### src/rtl/retire_trace_buffer_pkg.sv
// Shared record kinds, classifier and default-width record layout for the retire trace buffer.
package trace_pkg;

    localparam int unsigned KIND_W        = 3;
    localparam int unsigned DEF_DATA_W    = 16;
    localparam int unsigned DEF_REG_SEL_W = 3;
    localparam int unsigned DEF_CNT_W     = 32;

    typedef enum logic [KIND_W-1:0] {
        KIND_NOP   = 3'd0,
        KIND_ALU   = 3'd1,
        KIND_LOAD  = 3'd2,
        KIND_STU   = 3'd3,
        KIND_STORE = 3'd4,
        KIND_HALT  = 3'd5
    } kind_e;

    // Field order is shared with the parameter-width record built in the top level.
    typedef struct packed {
        kind_e                    kind;
        logic [DEF_CNT_W-1:0]     inum;
        logic [DEF_DATA_W-1:0]    pc;
        logic [DEF_REG_SEL_W-1:0] reg_sel;
        logic [DEF_DATA_W-1:0]    reg_data;
        logic [DEF_DATA_W-1:0]    mem_addr;
        logic [DEF_DATA_W-1:0]    mem_data;
    } trace_rec_t;

    function automatic kind_e classify(input logic halt, input logic reg_write,
                                       input logic mem_read, input logic mem_write);
        if (halt)                        return KIND_HALT;
        else if (reg_write && mem_write) return KIND_STU;
        else if (reg_write && mem_read)  return KIND_LOAD;
        else if (reg_write)              return KIND_ALU;
        else if (mem_write)              return KIND_STORE;
        else                             return KIND_NOP;
    endfunction

endpackage

### src/rtl/retire_trace_buffer_if.sv
// Commit-event input and trace-record output bundle of the retire trace buffer.
interface retire_trace_buffer_if
    import trace_pkg::*;
#(
    parameter int unsigned DATA_W    = 16,
    parameter int unsigned REG_SEL_W = 3,
    parameter int unsigned CNT_W     = 32
);
    logic                 ev_valid;
    logic [DATA_W-1:0]    ev_pc;
    logic                 ev_reg_write;
    logic [REG_SEL_W-1:0] ev_reg_sel;
    logic [DATA_W-1:0]    ev_reg_data;
    logic                 ev_mem_read;
    logic                 ev_mem_write;
    logic [DATA_W-1:0]    ev_mem_addr;
    logic [DATA_W-1:0]    ev_mem_data;
    logic                 ev_halt;

    logic                 out_valid;
    logic                 out_ready;
    logic [KIND_W-1:0]    out_kind;
    logic [CNT_W-1:0]     out_inum;
    logic [DATA_W-1:0]    out_pc;
    logic [REG_SEL_W-1:0] out_reg_sel;
    logic [DATA_W-1:0]    out_reg_data;
    logic [DATA_W-1:0]    out_mem_addr;
    logic [DATA_W-1:0]    out_mem_data;

    // Producer of commit events and consumer of trace records.
    modport master (
        output ev_valid, ev_pc, ev_reg_write, ev_reg_sel, ev_reg_data,
        output ev_mem_read, ev_mem_write, ev_mem_addr, ev_mem_data, ev_halt,
        output out_ready,
        input  out_valid, out_kind, out_inum, out_pc, out_reg_sel, out_reg_data,
        input  out_mem_addr, out_mem_data
    );

    modport slave (
        input  ev_valid, ev_pc, ev_reg_write, ev_reg_sel, ev_reg_data,
        input  ev_mem_read, ev_mem_write, ev_mem_addr, ev_mem_data, ev_halt,
        input  out_ready,
        output out_valid, out_kind, out_inum, out_pc, out_reg_sel, out_reg_data,
        output out_mem_addr, out_mem_data
    );

endinterface

### src/rtl/retire_trace_buffer_fifo.sv
// Generic synchronous FIFO with extra-MSB pointers; a push into a full FIFO is taken only
// when a pop frees a slot on the same edge.
module trace_sync_fifo #(
    parameter int unsigned WIDTH = 8,
    parameter int unsigned DEPTH = 16
) (
    input  logic             clk,
    input  logic             rst,
    input  logic             i_push,
    input  logic             i_pop,
    input  logic [WIDTH-1:0] i_data,
    output logic             o_full,
    output logic             o_empty,
    output logic [WIDTH-1:0] o_head
);
    localparam int unsigned AW = $clog2(DEPTH);

    logic [AW:0]      r_wr_ptr;
    logic [AW:0]      r_rd_ptr;
    logic [WIDTH-1:0] r_mem [DEPTH];
    logic             w_push;
    logic             w_pop;

    assign o_empty = (r_wr_ptr == r_rd_ptr);
    assign o_full  = (r_wr_ptr[AW] != r_rd_ptr[AW]) &&
                     (r_wr_ptr[AW-1:0] == r_rd_ptr[AW-1:0]);
    assign w_pop   = i_pop && !o_empty;
    assign w_push  = i_push && (!o_full || w_pop);
    assign o_head  = r_mem[r_rd_ptr[AW-1:0]];

    always_ff @(posedge clk) begin
        if (!rst) begin
            r_wr_ptr <= '0;
            r_rd_ptr <= '0;
        end else begin
            if (w_push) r_wr_ptr <= r_wr_ptr + {{AW{1'b0}}, 1'b1};
            if (w_pop)  r_rd_ptr <= r_rd_ptr + {{AW{1'b0}}, 1'b1};
        end
    end

    always_ff @(posedge clk) begin
        if (w_push) r_mem[r_wr_ptr[AW-1:0]] <= i_data;
    end

endmodule

### src/rtl/retire_trace_buffer.sv
// Retirement-event recorder: classifies commit events, numbers them and queues trace records,
// with drop accounting and a halt/drain handshake.
module retire_trace_buffer
    import trace_pkg::*;
#(
    parameter int unsigned DATA_W    = 16,
    parameter int unsigned REG_SEL_W = 3,
    parameter int unsigned DEPTH     = 16,
    parameter int unsigned CNT_W     = 32
) (
    input  logic              clk,
    input  logic              rst,
    retire_trace_buffer_if.slave bus,
    output logic [CNT_W-1:0]  cycle_count,
    output logic [CNT_W-1:0]  drop_count,
    output logic              overflow,
    output logic              halted,
    output logic              done
);
    typedef struct packed {
        kind_e                kind;
        logic [CNT_W-1:0]     inum;
        logic [DATA_W-1:0]    pc;
        logic [REG_SEL_W-1:0] reg_sel;
        logic [DATA_W-1:0]    reg_data;
        logic [DATA_W-1:0]    mem_addr;
        logic [DATA_W-1:0]    mem_data;
    } rec_t;

    logic [CNT_W-1:0] r_inum;
    logic [CNT_W-1:0] r_cycle_count;
    logic [CNT_W-1:0] r_drop_count;
    logic             r_overflow;
    logic             r_halted;
    logic             r_done;

    logic  w_capture;
    logic  w_pop;
    logic  w_drop;
    logic  w_full;
    logic  w_empty;
    kind_e w_kind;
    rec_t  w_rec;
    rec_t  w_head;
    rec_t  w_out;

    assign w_capture = bus.ev_valid && !r_halted;
    assign w_pop     = !w_empty && bus.out_ready;
    assign w_drop    = w_capture && w_full && !w_pop;

    // Only the fields meaningful for the record kind are kept; the rest read as zero.
    always_comb begin
        w_kind       = classify(bus.ev_halt, bus.ev_reg_write, bus.ev_mem_read, bus.ev_mem_write);
        w_rec        = '0;
        w_rec.kind   = w_kind;
        w_rec.inum   = r_inum;
        w_rec.pc     = bus.ev_pc;
        case (w_kind)
            KIND_ALU: begin
                w_rec.reg_sel  = bus.ev_reg_sel;
                w_rec.reg_data = bus.ev_reg_data;
            end
            KIND_LOAD: begin
                w_rec.reg_sel  = bus.ev_reg_sel;
                w_rec.reg_data = bus.ev_reg_data;
                w_rec.mem_addr = bus.ev_mem_addr;
            end
            KIND_STU: begin
                w_rec.reg_sel  = bus.ev_reg_sel;
                w_rec.reg_data = bus.ev_reg_data;
                w_rec.mem_addr = bus.ev_mem_addr;
                w_rec.mem_data = bus.ev_mem_data;
            end
            KIND_STORE: begin
                w_rec.mem_addr = bus.ev_mem_addr;
                w_rec.mem_data = bus.ev_mem_data;
            end
            default: ;
        endcase
    end

    trace_sync_fifo #(
        .WIDTH ($bits(rec_t)),
        .DEPTH (DEPTH)
    ) u_fifo (
        .clk     (clk),
        .rst     (rst),
        .i_push  (w_capture),
        .i_pop   (w_pop),
        .i_data  (w_rec),
        .o_full  (w_full),
        .o_empty (w_empty),
        .o_head  (w_head)
    );

    always_ff @(posedge clk) begin
        if (!rst) begin
            r_inum        <= '0;
            r_cycle_count <= '0;
            r_drop_count  <= '0;
            r_overflow    <= 1'b0;
            r_halted      <= 1'b0;
            r_done        <= 1'b0;
        end else begin
            r_cycle_count <= r_cycle_count + CNT_W'(1);
            if (w_capture) r_inum <= r_inum + CNT_W'(1);
            if (w_drop) begin
                r_overflow <= 1'b1;
                if (r_drop_count != '1) r_drop_count <= r_drop_count + CNT_W'(1);
            end
            // Halt sticks even if the HALT record itself was dropped.
            if (w_capture && bus.ev_halt) r_halted <= 1'b1;
            r_done <= r_halted && w_empty;
        end
    end

    assign w_out            = w_empty ? '0 : w_head;
    assign bus.out_valid    = !w_empty;
    assign bus.out_kind     = w_out.kind;
    assign bus.out_inum     = w_out.inum;
    assign bus.out_pc       = w_out.pc;
    assign bus.out_reg_sel  = w_out.reg_sel;
    assign bus.out_reg_data = w_out.reg_data;
    assign bus.out_mem_addr = w_out.mem_addr;
    assign bus.out_mem_data = w_out.mem_data;

    assign cycle_count = r_cycle_count;
    assign drop_count  = r_drop_count;
    assign overflow    = r_overflow;
    assign halted      = r_halted;
    assign done        = r_done;

endmodule

### src/flat_wrapper.sv
// flat-port wrapper written by rule: the top's interface ports become plain ports
module retire_trace_buffer_flat import trace_pkg::*;
#(
    parameter int unsigned DATA_W    = 16,
    parameter int unsigned REG_SEL_W = 3,
    parameter int unsigned DEPTH     = 16,
    parameter int unsigned CNT_W     = 32
)
  (clk, rst, cycle_count, drop_count, overflow, halted, done, bus_ev_valid, bus_ev_pc, bus_ev_reg_write, bus_ev_reg_sel, bus_ev_reg_data, bus_ev_mem_read, bus_ev_mem_write, bus_ev_mem_addr, bus_ev_mem_data, bus_ev_halt, bus_out_ready, bus_out_valid, bus_out_kind, bus_out_inum, bus_out_pc, bus_out_reg_sel, bus_out_reg_data, bus_out_mem_addr, bus_out_mem_data);
  retire_trace_buffer_if #(.DATA_W(DATA_W), .REG_SEL_W(REG_SEL_W), .CNT_W(CNT_W)) bus_i ();
  input  logic clk;
  input  logic rst;
  output logic [CNT_W-1:0] cycle_count;
  output logic [CNT_W-1:0] drop_count;
  output logic overflow;
  output logic halted;
  output logic done;
  input wire logic [$bits(bus_i.ev_valid)-1:0] bus_ev_valid;
  input wire logic [$bits(bus_i.ev_pc)-1:0] bus_ev_pc;
  input wire logic [$bits(bus_i.ev_reg_write)-1:0] bus_ev_reg_write;
  input wire logic [$bits(bus_i.ev_reg_sel)-1:0] bus_ev_reg_sel;
  input wire logic [$bits(bus_i.ev_reg_data)-1:0] bus_ev_reg_data;
  input wire logic [$bits(bus_i.ev_mem_read)-1:0] bus_ev_mem_read;
  input wire logic [$bits(bus_i.ev_mem_write)-1:0] bus_ev_mem_write;
  input wire logic [$bits(bus_i.ev_mem_addr)-1:0] bus_ev_mem_addr;
  input wire logic [$bits(bus_i.ev_mem_data)-1:0] bus_ev_mem_data;
  input wire logic [$bits(bus_i.ev_halt)-1:0] bus_ev_halt;
  input wire logic [$bits(bus_i.out_ready)-1:0] bus_out_ready;
  output wire logic [$bits(bus_i.out_valid)-1:0] bus_out_valid;
  output wire logic [$bits(bus_i.out_kind)-1:0] bus_out_kind;
  output wire logic [$bits(bus_i.out_inum)-1:0] bus_out_inum;
  output wire logic [$bits(bus_i.out_pc)-1:0] bus_out_pc;
  output wire logic [$bits(bus_i.out_reg_sel)-1:0] bus_out_reg_sel;
  output wire logic [$bits(bus_i.out_reg_data)-1:0] bus_out_reg_data;
  output wire logic [$bits(bus_i.out_mem_addr)-1:0] bus_out_mem_addr;
  output wire logic [$bits(bus_i.out_mem_data)-1:0] bus_out_mem_data;
  assign bus_i.ev_valid = bus_ev_valid;
  assign bus_i.ev_pc = bus_ev_pc;
  assign bus_i.ev_reg_write = bus_ev_reg_write;
  assign bus_i.ev_reg_sel = bus_ev_reg_sel;
  assign bus_i.ev_reg_data = bus_ev_reg_data;
  assign bus_i.ev_mem_read = bus_ev_mem_read;
  assign bus_i.ev_mem_write = bus_ev_mem_write;
  assign bus_i.ev_mem_addr = bus_ev_mem_addr;
  assign bus_i.ev_mem_data = bus_ev_mem_data;
  assign bus_i.ev_halt = bus_ev_halt;
  assign bus_i.out_ready = bus_out_ready;
  assign bus_out_valid = bus_i.out_valid;
  assign bus_out_kind = bus_i.out_kind;
  assign bus_out_inum = bus_i.out_inum;
  assign bus_out_pc = bus_i.out_pc;
  assign bus_out_reg_sel = bus_i.out_reg_sel;
  assign bus_out_reg_data = bus_i.out_reg_data;
  assign bus_out_mem_addr = bus_i.out_mem_addr;
  assign bus_out_mem_data = bus_i.out_mem_data;
  retire_trace_buffer #(.DATA_W(DATA_W), .REG_SEL_W(REG_SEL_W), .DEPTH(DEPTH), .CNT_W(CNT_W)) u_core (.clk(clk), .rst(rst), .bus(bus_i), .cycle_count(cycle_count), .drop_count(drop_count), .overflow(overflow), .halted(halted), .done(done));
endmodule
### config.mk
export PLATFORM = ihp-sg13g2
export DESIGN_NAME = retire_trace_buffer_flat
export DESIGN_NICKNAME = d
export VERILOG_FILES = /design/src/rtl/retire_trace_buffer_pkg.sv /design/src/rtl/retire_trace_buffer_if.sv /design/src/rtl/retire_trace_buffer_fifo.sv /design/src/rtl/retire_trace_buffer.sv /design/src/flat_wrapper.sv
export SDC_FILE = /design/constraint.sdc
export NUM_CORES = 1
export LEC_CHECK = 0
export BUFFER_PORTS_ARGS = -buffer_cell sg13g2_buf_2
export CORE_UTILIZATION = 40
export DETAILED_ROUTE_END_ITERATION = 7
export GPL_TIMING_DRIVEN = 0
export PLACE_DENSITY = 0.6
export SLEW_MARGIN = 20
export SYNTH_ARGS = -nofsm -noshare
export SYNTH_HDL_FRONTEND = slang
export SYNTH_SLANG_ARGS = --single-unit
### constraint.sdc
create_clock -name clk -period 3.2 [get_ports clk]
set_input_delay 0.16 -clock clk [delete_from_list [all_inputs] [get_ports clk]]
set_output_delay 0.16 -clock clk [all_outputs]
set_load 0.005 [all_outputs]
Word-level counts from Yosys, hierarchy flattened --
Memory sizes are Yosys's and may differ from the RTL's. A register that Yosys moved wholly into a read port is not among the register bits. Index checks and enable logic that the tools add are counted.
Word-level totals: flip-flop bits (word level) 109, bits in writable memories 1632, bits of input ports 75, output and inout port bits 170, word-level logic and storage cells 55, memories kept 1
Memory list:
- u_core.u_fifo.r_mem | depth 16, width 102, read ports 1, clocked after memory_dff 1, write ports 1, line retire_trace_buffer_fifo.sv:20 | logic [WIDTH-1:0] r_mem [DEPTH];
Cells by class: $add $sub $neg 5, equal/unequal tests 8, multiplexer cells 13, reduce and logical (&&, ||, !) cells 20
Operators by type and width (count):
- $mux W102 | 1
- $add A32 B1 Y32 const B | 3
- $mux W16 | 2
- $ne A32 B32 Y1 const B | 1
- $mux W19 | 1
- $mux W3 | 5
- $logic_and A1 B1 Y1 | 11
- $add A5 B1 Y5 const B | 2
- $mux W4 | 2
- $eq A3 B2 Y1 const B | 2
- $reduce_or A3 Y1 | 2
- $eq A5 B5 Y1 | 1
- $eq A4 B4 Y1 | 1
- $logic_not A1 Y1 | 4
- $eq A3 B1 Y1 const B | 1
- $eq A3 B3 Y1 const B | 1
- $mux W1 | 2
- $reduce_and A2 Y1 | 1
- $reduce_or A2 Y1 | 1
- $logic_or A1 B1 Y1 | 1
- $ne A1 B1 Y1 | 1

Depth between registers and ports, before layout --
Gate-level depths: netlist (run 1).
word-level depth 8, mapped depth 12

By module --
A second synthesis (run 1) with hierarchy kept.
Unflattened totals: cell total of the unflattened synthesis 5474, area total of the unflattened synthesis 151690.9 µm²
Modules (own cells, without submodules):
- trace_sync_fifo | instances 1, cells an instance 4750, area each 140742.8 µm²
- retire_trace_buffer | instances 1, cells an instance 724, area each 10948.1 µm²

Worst setup path after synthesis (run 1) --
OpenSTA, ideal clock, no wires.
kind reg2reg, start register u_core.u_fifo.r_wr_ptr[3], end memory u_core.u_fifo.r_mem[4][67] in the netlist's numbering, setup time 119 ps, arrival time 1333 ps, data required time 3081 ps, setup slack 1748 ps, stages on the path, launching flop included 13, buffers on the path 7, clock period less this slack 1452 ps, path through dfrbpq_1 > buf_16 > xor2_1 > nor4_2 > buf_8 > a21oi_2 > buf_8 > buf_16 > and3_2 > buf_8 > buf_16 > buf_16 > mux2_1
Between the ends: word-level cells in the longest chain between the ends 8, elaborated cells on any way between the ends 11, those cells by class eq/ne: 2; mux: 2; reduce/logical: 7
Ends and longest elaborated chain:
- from (decl) | line retire_trace_buffer_fifo.sv:18 | logic [AW:0] r_wr_ptr;
- from (signal assigned) | line retire_trace_buffer_fifo.sv:36 | if (w_push) r_wr_ptr <= r_wr_ptr + {{AW{1'b0}}, 1'b1};
- $eq A5 B5 Y1 | line retire_trace_buffer_fifo.sv:24 | assign o_empty = (r_wr_ptr == r_rd_ptr);
- $logic_not A1 Y1 | line retire_trace_buffer_fifo.sv:27, retire_trace_buffer.sv:48
- $logic_and A1 B1 Y1 | line retire_trace_buffer.sv:48 | assign w_pop = !w_empty && bus.out_ready;
- $logic_and A1 B1 Y1 | line retire_trace_buffer_fifo.sv:27 | assign w_pop = i_pop && !o_empty;
- $logic_or A1 B1 Y1 | line retire_trace_buffer_fifo.sv:28 | assign w_push = i_push && (!o_full || w_pop);
- $logic_and A1 B1 Y1 | line retire_trace_buffer_fifo.sv:28
- $mux W1 | line retire_trace_buffer_fifo.sv:42 | if (w_push) r_mem[r_wr_ptr[AW-1:0]] <= i_data;
- $mux W1 (not written as such) | line retire_trace_buffer_fifo.sv:42
- to (decl) | line retire_trace_buffer_fifo.sv:20
Parallel ways exist; a longest one is shown, timed or not.

Worst setup path in the final report (run 1) --
start register u_core.r_halted, in the netlist u_core.halted, end memory u_core.u_fifo.r_mem[15][65] in the netlist's numbering
Between the ends: word-level cells in the longest chain between the ends 5
Ends and longest elaborated chain:
- from (decl) | line retire_trace_buffer.sv:34 | logic r_halted;
- from (signal assigned) | line retire_trace_buffer.sv:102 | r_halted <= 1'b0;
- from (signal assigned) | line retire_trace_buffer.sv:112 | if (w_capture && bus.ev_halt) r_halted <= 1'b1;
- $logic_not A1 Y1 | line retire_trace_buffer.sv:47 | assign w_capture = bus.ev_valid && !r_halted;
- $logic_and A1 B1 Y1 | line retire_trace_buffer.sv:47
- $logic_and A1 B1 Y1 | line retire_trace_buffer_fifo.sv:28
- $mux W1 | line retire_trace_buffer_fifo.sv:42
- $mux W1 (not written as such) | line retire_trace_buffer_fifo.sv:42
Every way passes these cells.

==> flow_summary.json, run 1 <==
{
  "yosysMostFrequentCell": "dfrbpq_1",
  "cp_max_fo": 8,
  "timing.max_cap.violations": 0,
  "multi_input_area_sq_um": 55500,
  "grt_max_degree": 17,
  "yosysUniqueCellTypes": 36,
  "drt-pass1-iter-count": 4,
  "cp-start-kind": "flop",
  "violations": "fanout limit",
  "portBuffers": 225,
  "ios": 245,
  "p_leak_uw": 13.5,
  "whs_ns": 0.137,
  "hpwl_um": 239000,
  "seqCellArea_sq_um": 85500,
  "wl_um": 318000,
  "synth_area_leaders": "dfrbpq_1, mux2_1, mux4_1, buf_8, buf_16",
  "fin_total_pwr_uw": 54300,
  "taps": 0,
  "p_per_area_nw_per_um2": 298,
  "ir_drop_v": 0.00894,
  "yosys_register_bits": 1745,
  "slew_viol_final": 0,
  "syn_area_per_cell_sq_um": 29.0,
  "synth_top_cell_by_area": "dfrbpq_1",
  "cts_num_sinks": 1745,
  "drv_fanout": 2,
  "min_period_ns": 2.92,
  "synth_area_sq_um": 151000,
  "grt_pass1_vias": 52500,
  "die_h_um": 649,
  "insertion_delay_ns": 0.46,
  "required_ns": 3.54,
  "synth_common_cells": "dfrbpq_1, mux2_1, mux4_1, buf_1, and2_1",
  "ys_warn_count": 1,
  "tightest_slew_ns": 0.795,
  "detail-route-antenna-nets": 0,
  "cts.htree.levels": 5,
  "criticalPathCategory": "reg -> reg",
  "run_status": "complete, but fails checks",
  "area_delta_synth_final_pct": 20.9,
  "nNetsFinal": 8008,
  "postSynthCellCount": 5188,
  "post-route-period-util": 0.913,
  "post-place-ws_ns": -0.151,
  "grt_first_pass_wirelength_um": 454000,
  "gp_congestion": 0.461,
  "synth_top_area_share": 0.567,
  "end_kind": "flop",
  "dieArea_sq_um": 421000,
  "critPathArrivalTime_ns": 3.26,
  "rsz0062_at_grt": "no",
  "synth_ff_type": "dfrbpq_1",
  "fmax_mhz": 342,
  "slew_headroom": 0.683,
  "fin_util": 0.485,
  "hold_path_class": "in -> reg",
  "drive_above_1_share": 0.116,
  "finalHoldViolCount": 0,
  "clkTransAtPathRegs_ns": 0.03,
  "cts-buffers-inserted": 268,
  "core_area_sq_um": 376000,
  "ys_seq_area_frac": 0.567,
  "grt_use_total": 0.0953,
  "cts_buffer_depth": 4,
  "fin_ws_ns": 0.279,
  "drt_iter0_markers": 1852,
  "start_util": 0.401,
  "grt_antenna_before_repair": 5,
  "vias": 47100,
  "rows": 162,
  "num-fill-cells": 19800,
  "drc_errors": 0,
  "cts_tree": "built",
  "cts_root_buf": "buf_16",
  "post_drt_via_cell_ratio": 5.93,
  "dieWidth_um": 649,
  "wl_per_cell_um": 40.1,
  "grt_remaining_overflow": 0,
  "fin_skew_ns": 0.0129,
  "finalNonFillerCells": 7940,
  "setup_violations": 0,
  "dpl.cell_count": 7594
}
[power by group]
group	switching (uW)	total (uW)	internal, uW
Clock	6720	19200	12400
Sequential	268	30900	30700
Combinational	2140	4230	2100
[registers in the layout (all words and copies together) (netlist names), 5 cells and up, named ones only]
signal and cells:
u_core.u_fifo.r_rd_ptr 5, u_core.drop_count 32, u_core.cycle_count 32, u_core.u_fifo.r_mem 1632
u_core.u_fifo.r_wr_ptr 5, u_core.r_inum 32
[worst max-delay path: stages (launching register included)]
cell and delay, ns:
dfrbpq_1 0.26, nor2b_1 0.10, buf_4 0.16, buf_1 0.36
nand3_1 0.16, a21o_1 0.15, buf_8 0.09, nor3_2 0.06
buf_4 0.17, buf_8 0.11, buf_2 0.36, buf_8 0.18
buf_1 0.34, mux2_1 0.25
[metal layers]
metal / GRT usage / share of wire / up-vias / wire, um
Metal2: 0.220 / 0.52 / 22100 / 165000
Metal3: 0.165 / 0.47 / 320 / 150000
Metal5: 0 / 0 / - / 0
Metal1: - / - / 24700 / -
Metal4: 0.000948 / 0.0080 / 0 / 2540
[cells by family after synthesis]
group / synth area share
multiplexers: 0.329
flip-flops: 0.567
buffers and inverters: 0.0644
AND/OR/NAND/NOR: 0.0304
AO/OA/AOI/OAI: 0.00354
XOR/XNOR: 0.00530
other: 0.0000482
[path summary, 6_finish.rpt]
path                            from                     endpoint  slack, ns  depth (start not counted)
hold / removal    bus_ev_mem_data[1]   u_core.u_fifo.r_mem[13][1]       0.14                          4
hold reg to reg      u_core.overflow              u_core.overflow       0.29                          2
setup reg to reg       u_core.halted  u_core.u_fifo.r_mem[15][65]       0.28                         13
setup / recovery       u_core.halted  u_core.u_fifo.r_mem[15][65]       0.28                         13
[stage by stage]
| step | cell area [sq um] | setup TNS [ns] |
|---|---|---|
| after global placement | 165000 | 0 |
| final | 182000 | 0 |
| after floorplan | 163000 | 0 |
| after global routing | 182000 | 0 |
| after CTS | 182000 | 0 |
| after detailed placement | 169000 | -2.57 |
[layout make-up]
type	count	area share
antenna	2	0.0000598
sequential	1745	0.469
multi-input combinational	2778	0.305
tie	1745	0.0695
timing repair buffer	732	0.0348
inverter	26	0.000777
clock inverter	1	0.0000299
clock buffer	274	0.0682
buffer	637	0.0525
[cells in the final DEF (no fill, tap or decap), drive strengths merged]
| master | Yosys | final |
|---|---|---|
| dfrbpq | 1745 | 1745 |
| tiehi | 1 | 1745 |
| mux2 | 1662 | 1662 |
| buf | 638 | 1575 |
| mux4 | 510 | 510 |
| and2 | 202 | 202 |
| nor2 | 104 | 104 |
| dlygate4sd3 | 0 | 68 |
| nand4 | 40 | 40 |
| nand3 | 33 | 33 |
| nand2 | 32 | 32 |
| xor2 | 28 | 28 |
| a21oi | 28 | 28 |
| xnor2 | 27 | 27 |
| inv | 26 | 27 |
| o21ai | 23 | 23 |
| nor3 | 23 | 23 |
| and4 | 17 | 17 |
| or3 | 13 | 13 |
| and3 | 10 | 10 |
| nor4 | 7 | 7 |
| nand2b | 5 | 5 |
| nor2b | 5 | 5 |
| a21o | 4 | 4 |
| antennanp | 0 | 2 |
| nand3b | 2 | 2 |
| or2 | 1 | 1 |
| or4 | 1 | 1 |
| a221oi | 1 | 1 |
[repair_timing]
action / CTS / global route
endpoints found under the hold margin: 418 / 0
endpoints found under the setup margin: 92 / 4
gates cloned: 0 / 0
setup buffers: 1 / 0
hold buffers: 68 / 0
gates resized for setup: 6 / 2
(Power assumes the default switching activity.)
==> run 2, diff against run 1 <==
--- a/config.mk
+++ b/config.mk
@@ -8,7 +8,6 @@
 export BUFFER_PORTS_ARGS = -buffer_cell sg13g2_buf_2
 export CORE_UTILIZATION = 40
 export DETAILED_ROUTE_END_ITERATION = 7
-export GPL_TIMING_DRIVEN = 0
 export PLACE_DENSITY = 0.6
 export SLEW_MARGIN = 20
 export SYNTH_ARGS = -nofsm -noshare
==> run 2 against run 1 <==
  * The flow still finishes with violations (fanout limit)
  * Final cell count decreased by 3.5%
  * Die area unchanged
  * Clock skew increased by 0.0051 ns
  * Wire length decreased by 11%
  * Critical endpoint is now u_core.u_fifo.r_mem[9][38]
  * Largest power group unchanged
==> flow_summary.json, run 2 (same netlist as run 1, synthesis figures left out) <==
{
  "run_status": "complete, but fails checks",
  "violations": "fanout limit",
  "largest_reg_flops": 1632,
  "ios": 245,
  "start_util": 0.401,
  "cts.htree.levels": 5,
  "cts_buffer_depth": 4,
  "grt_antenna_before_repair": 6,
  "r2r_start": "u_core.u_fifo.r_wr_ptr[4]",
  "tightest_slew_ns": 0.738,
  "drv_fanout": 1,
  "cp_max_fo": 8,
  "num-fill-cells": 20300,
  "r2r_cells": 10,
  "drt-pass1-iter-count": 5,
  "dieArea_sq_um": 421000,
  "drive_above_1_share": 0.0842,
  "required_ns": 3.54,
  "cp.depth": 10,
  "rows": 162,
  "end_kind": "flop",
  "busiest_layer": "Metal2",
  "fin_total_pwr_uw": 53700,
  "use_metal4": 0.000948,
  "ir_drop_v": 0.00589,
  "cp_num_buf_inv": 5,
  "area_delta_synth_final_pct": 16.6,
  "post_drt_via_cell_ratio": 5.93,
  "cts_root_buf": "buf_16",
  "rsz0062_at_grt": "no",
  "crit_start": "u_core.u_fifo.r_wr_ptr[4]",
  "crit_chain": "xnor2_1, nor2_1, a21oi_2, buf_1, buf_1, nand3_1, buf_8, buf_1, buf_1, mux2_1",
  "insertion_delay_ns": 0.47,
  "criticalPathCategory": "reg -> reg",
  "fmax_mhz": 382,
  "postCtsSetupRepairBufs": 0,
  "final_cell_area_sq_um": 176000,
  "nNetsFinal": 7730,
  "wl_um": 283000,
  "taps": 0,
  "hold_depth": 3,
  "p_per_area_nw_per_um2": 306,
  "path_common_cell": "buf_1",
  "worstHoldStart": "bus_ev_reg_write",
  "dieWidth_um": 649,
  "wl_per_cell_um": 36.9,
  "hold_path_class": "in -> reg",
  "crit_family": "buffers and inverters",
  "slew_viol_final": 0,
  "gp_congestion": 0.466,
  "cts_tree": "built",
  "r2r-end": "u_core.u_fifo.r_mem[9][38]",
  "placed_area_sq_um": 162000,
  "hold_path_end": "u_core.u_fifo.r_mem[0][99]",
  "core_area_sq_um": 376000,
  "clkTransAtPathRegs_ns": 0.03,
  "die_h_um": 649,
  "cts-buffers-inserted": 268,
  "grt_remaining_overflow": 0,
  "post-route-period-util": 0.817,
  "metal3_usage": 0.144,
  "setup_violations": 0,
  "slowest_stage": "nand3_1",
  "finalHoldViolCount": 0,
  "min_period_ns": 2.62,
  "cts_num_sinks": 1745,
  "fin_skew_ns": 0.0180,
  "grt_use_total": 0.0851,
  "critPathArrivalTime_ns": 2.96,
  "drc_errors": 0,
  "drt_iter0_markers": 1501,
  "p_leak_uw": 13.7,
  "cp-start-kind": "flop",
  "grt_max_degree": 17,
  "rrSetupSlack_ns": 0.58,
  "metal2_usage": 0.199,
  "hpwl_um": 213000,
  "grt_pass1_vias": 51300,
  "portBuffers": 244,
  "slew_headroom": 0.706,
  "grt_first_pass_wirelength_um": 418000,
  "final_cell_mix": "dfrbpq_1, tiehi, mux2_1, buf_1, mux4_1",
  "crit_path_max_incr_delay_ns": 0.53,
  "timing.max_cap.violations": 0,
  "vias": 45500,
  "setup_tns_ns": 0,
  "detail-route-antenna-nets": 0
}
==> run 2: where the power goes <==
part | internal, uW | switching, uW | total, uW
registers | 30700 | 282 | 30900
clock network | 12400 | 6630 | 19100
logic | 1940 | 1760 | 3700
==> run 2: final cells by class <==
type	instances	area (sq um)	share of cell area
inverter	26	142	0.000806
tie	1745	12700	0.0721
timing repair buffer	1091	9420	0.0536
multi-input combinational	2778	55500	0.316
clock inverter	1	5.44	0.0000310
antenna	1	5.44	0.0000310
clock buffer	274	12400	0.0708
sequential	1745	85500	0.487
==> run 2: worst max-delay path by stage <==
stage	endpoint
6_report	u_core.u_fifo.r_mem[9][38]
5_1_grt	u_core.u_fifo.r_mem[9][37]
4_1_cts	bus_out_pc[14]
3_5_place_dp	u_core.u_fifo.r_mem[9][38]
3_3_place_gp	u_core.u_fifo.r_mem[13][38]
2_1_floorplan	u_core.u_fifo.r_mem[4][67]
==> run 2: worst register-to-register path, stage by stage, from the launching register on <==
cell and delay [ns]:
dfrbpq_1 0.20, xnor2_1 0.21, nor2_1 0.12, a21oi_2 0.13, buf_1 0.17, buf_1 0.17, nand3_1 0.53, buf_8 0.22
buf_1 0.26, buf_1 0.31, mux2_1 0.19
==> run 2: per-stage QoR <==
stage	util	std cells	setup WS (ns)	hold slack (ns)
4_1_cts	0.468	7660	0.451	0.0238
3_3_place_gp	0.431	7313	0.715	0.283
5_1_grt	0.468	7661	0.288	0.00448
3_5_place_dp	0.431	7314	0.484	0.293
6_report	0.468	7661	0.585	0.148
2_1_floorplan	-	6932	1.75	0.278
==> run 2: routing by layer <==
metal / wire length [um] / share of wire / vias to the layer above
Metal5: 0 / 0 / -
Metal4: 2090 / 0.0074 / 0
Metal3: 130000 / 0.46 / 231
Metal2: 150000 / 0.53 / 21100
Metal1: - / - / 24100
==> run 2: repair_timing <==
action,4_1_cts,5_1_grt
hold buffers,71,0
hold endpoints to repair,314,0
resized for setup,0,0
==> run 3, diff against run 2 <==
==> constraint.sdc (replaced) <==
create_clock -name clk -period 2.45 [get_ports clk]
set_input_delay 0.1225 -clock clk [delete_from_list [all_inputs] [get_ports clk]]
set_output_delay 0.1225 -clock clk [all_outputs]
set_load 0.005 [all_outputs]
==> run 3 against run 2 <==
  * The run still ends with fanout limit unresolved
  * Combinational power grew 32%
  * Final cell count grew 0.37%
  * Clock skew down 0.0068 ns
  * First-iteration DRC count is 13% higher
  * Utilization up 0.37 points
  * Non-clock buffer count is 23 higher
  * Register-to-register slack got worse by 0.14 ns
  * Sequential power grew 31%
  * Sequential share of layout area is 0.38 points lower
  * Critical path depth down 4
  * Largest cell class unchanged
  * Largest power group unchanged
==> flow_summary.json, run 3 (same netlist as run 1, synthesis figures left out) <==
{
  "setup_violations": 0,
  "required_ns": 2.33,
  "nNetsFinal": 7753,
  "cts_tree": "built",
  "die_h_um": 649,
  "cp_max_fo": 8,
  "path_common_cell": "mux4_1",
  "cts.htree.levels": 5,
  "insertion_delay_ns": 0.46,
  "post-place-ws_ns": 0.372,
  "tightest_slew_ns": 0.606,
  "timing.max_cap.violations": 0,
  "gp_congestion": 0.463,
  "top_layer": "Metal5",
  "wl_um": 283000,
  "detail-route-antenna-nets": 0,
  "rsz0062_at_grt": "no",
  "p_per_area_nw_per_um2": 396,
  "cts_num_sinks": 1745,
  "cp_num_buf_inv": 3,
  "ios": 245,
  "final_cell_mix": "tiehi, dfrbpq_1, mux2_1, mux4_1, buf_1",
  "hold_depth": 3,
  "largest_reg_flops": 1632,
  "post-route-period-util": 0.886,
  "metal3WireLength_um": 130000,
  "whs_ns": 0.146,
  "final_common_cell": "tiehi",
  "violations": "fanout limit",
  "dieArea_sq_um": 421000,
  "cts_buffer_depth": 4,
  "hold_path_class": "in -> reg",
  "ir_drop_v": 0.00723,
  "dieWidth_um": 649,
  "wl_per_cell_um": 36.8,
  "cts_root_buf": "buf_16",
  "p_leak_uw": 13.6,
  "grt_remaining_overflow": 0,
  "setup_tns_ns": 0,
  "grt_pass1_vias": 51300,
  "grt_antenna_before_repair": 10,
  "hpwl_um": 212000,
  "drv_fanout": 2,
  "area_delta_synth_final_pct": 17.5,
  "drc_errors": 0,
  "drt_iter0_markers": 1700,
  "num-fill-cells": 20300,
  "grt_use_total": 0.0850,
  "cts-buffers-inserted": 268,
  "fin_skew_ns": 0.0112,
  "cp-start-kind": "flop",
  "clkTransAtPathRegs_ns": 0.03,
  "slew_viol_final": 0,
  "dpl.cell_count": 7338,
  "worstHoldStart": "bus_ev_mem_write",
  "crit_chain": "buf_8, buf_1, mux4_1, mux4_1, and2_1, buf_2",
  "drive_above_1_share": 0.108,
  "slowest_stage": "buf_1",
  "crit_path_max_incr_delay_ns": 0.36,
  "rrSetupSlack_ns": 0.44,
  "fin_ws_ns": 0.279,
  "r2r-end": "u_core.u_fifo.r_mem[14][35]",
  "r2r_start": "u_core.u_fifo.r_wr_ptr[3]",
  "critPathArrivalTime_ns": 2.05,
  "drt-pass1-iter-count": 4,
  "fmax_mhz": 461,
  "portBuffers": 244,
  "slew_headroom": 0.758,
  "metal2_length_um": 151000,
  "crit_family": "multiplexers",
  "post_drt_via_cell_ratio": 5.91,
  "r2r_cells": 9,
  "grt_first_pass_wirelength_um": 418000,
  "core_area_sq_um": 376000,
  "start_util": 0.401,
  "finalHoldViolCount": 0,
  "fin_util": 0.471,
  "end_kind": "primary output",
  "vias": 45400,
  "rows": 162,
  "dr_wl_metal4_um": 1740,
  "grt_max_degree": 17,
  "taps": 0,
  "finalNonFillerCells": 7689,
  "criticalPathCategory": "reg -> out",
  "min_period_ns": 2.17,
  "run_status": "complete, but fails checks",
  "hold_path_end": "u_core.u_fifo.r_mem[15][101]"
}
==> run 3: cell types whose count changed in the layout (fill, tap and decap cells not counted), sizes merged <==
cell,before,now
inv,27,28
buf,1294,1318
antennanp,1,5
dlygate4sd3,71,70
==> run 3: worst reg2reg max path, stage delays in order, from the launching register on <==
cell	delay (ns)
dfrbpq_1	0.26
xor2_1	0.11
nor4_2	0.19
a21oi_2	0.16
buf_1	0.17
nand4_1	0.10
buf_2	0.18
buf_2	0.22
buf_1	0.29
mux2_1	0.22
==> run 3: worst max path at each step <==
stage | endpoint | cells after the start | slack (ns)
floorplan | u_core.u_fifo.r_mem[4][67] | 12 | 1.0
global placement | u_core.u_fifo.r_mem[11][11] | 8 | 0.34
detailed placement | u_core.u_fifo.r_mem[11][12] | 8 | 0.37
CTS | bus_out_mem_addr[8] | 8 | 0.01
global route | bus_out_reg_data[2] | 8 | 0.003
finish | bus_out_pc[5] | 6 | 0.28
==> run 3: metal layers <==
layer   up-vias  global-route usage
Metal1    24100                   -
Metal2    21100               0.200
Metal3      235               0.144
Metal4        2            0.000164
Metal5        -                   0
==> run 3: cell type report <==
cell class	instances	area [sq um]	share of cell area
sequential	1745	85500	0.483
multi-input combinational	2778	55500	0.313
tie	1745	12700	0.0715
clock buffer	274	12400	0.0702
timing repair buffer	1114	10800	0.0610
inverter	26	142	0.000799
antenna	5	27.2	0.000154
clock inverter	2	10.9	0.0000615
==> run 3: report_power, final <==
group | internal [uW] | switching, uW | total, uW
Clock | 16300 | 8580 | 24900
Combinational | 2600 | 2280 | 4880
Sequential | 40100 | 386 | 40400
Total | 58900 | 11200 | 70200
==> run 3: repair_timing <==
action | in CTS | in global routing
setup endpoints to repair | 16 | 60
gates resized for setup | 1 | 23
setup buffers | 0 | 0
hold buffers | 69 | 1
hold endpoints to repair | 532 | 5
==> run 3: per-stage QoR <==
| stage | total power [uW] | area [sq um] |
|---|---|---|
| finish | 70200 | 177000 |
| global route | 72000 | 177000 |
| CTS | 70500 | 177000 |
| detailed placement | 45600 | 163000 |
| global placement | 45600 | 163000 |
| floorplan | 44100 | 163000 |
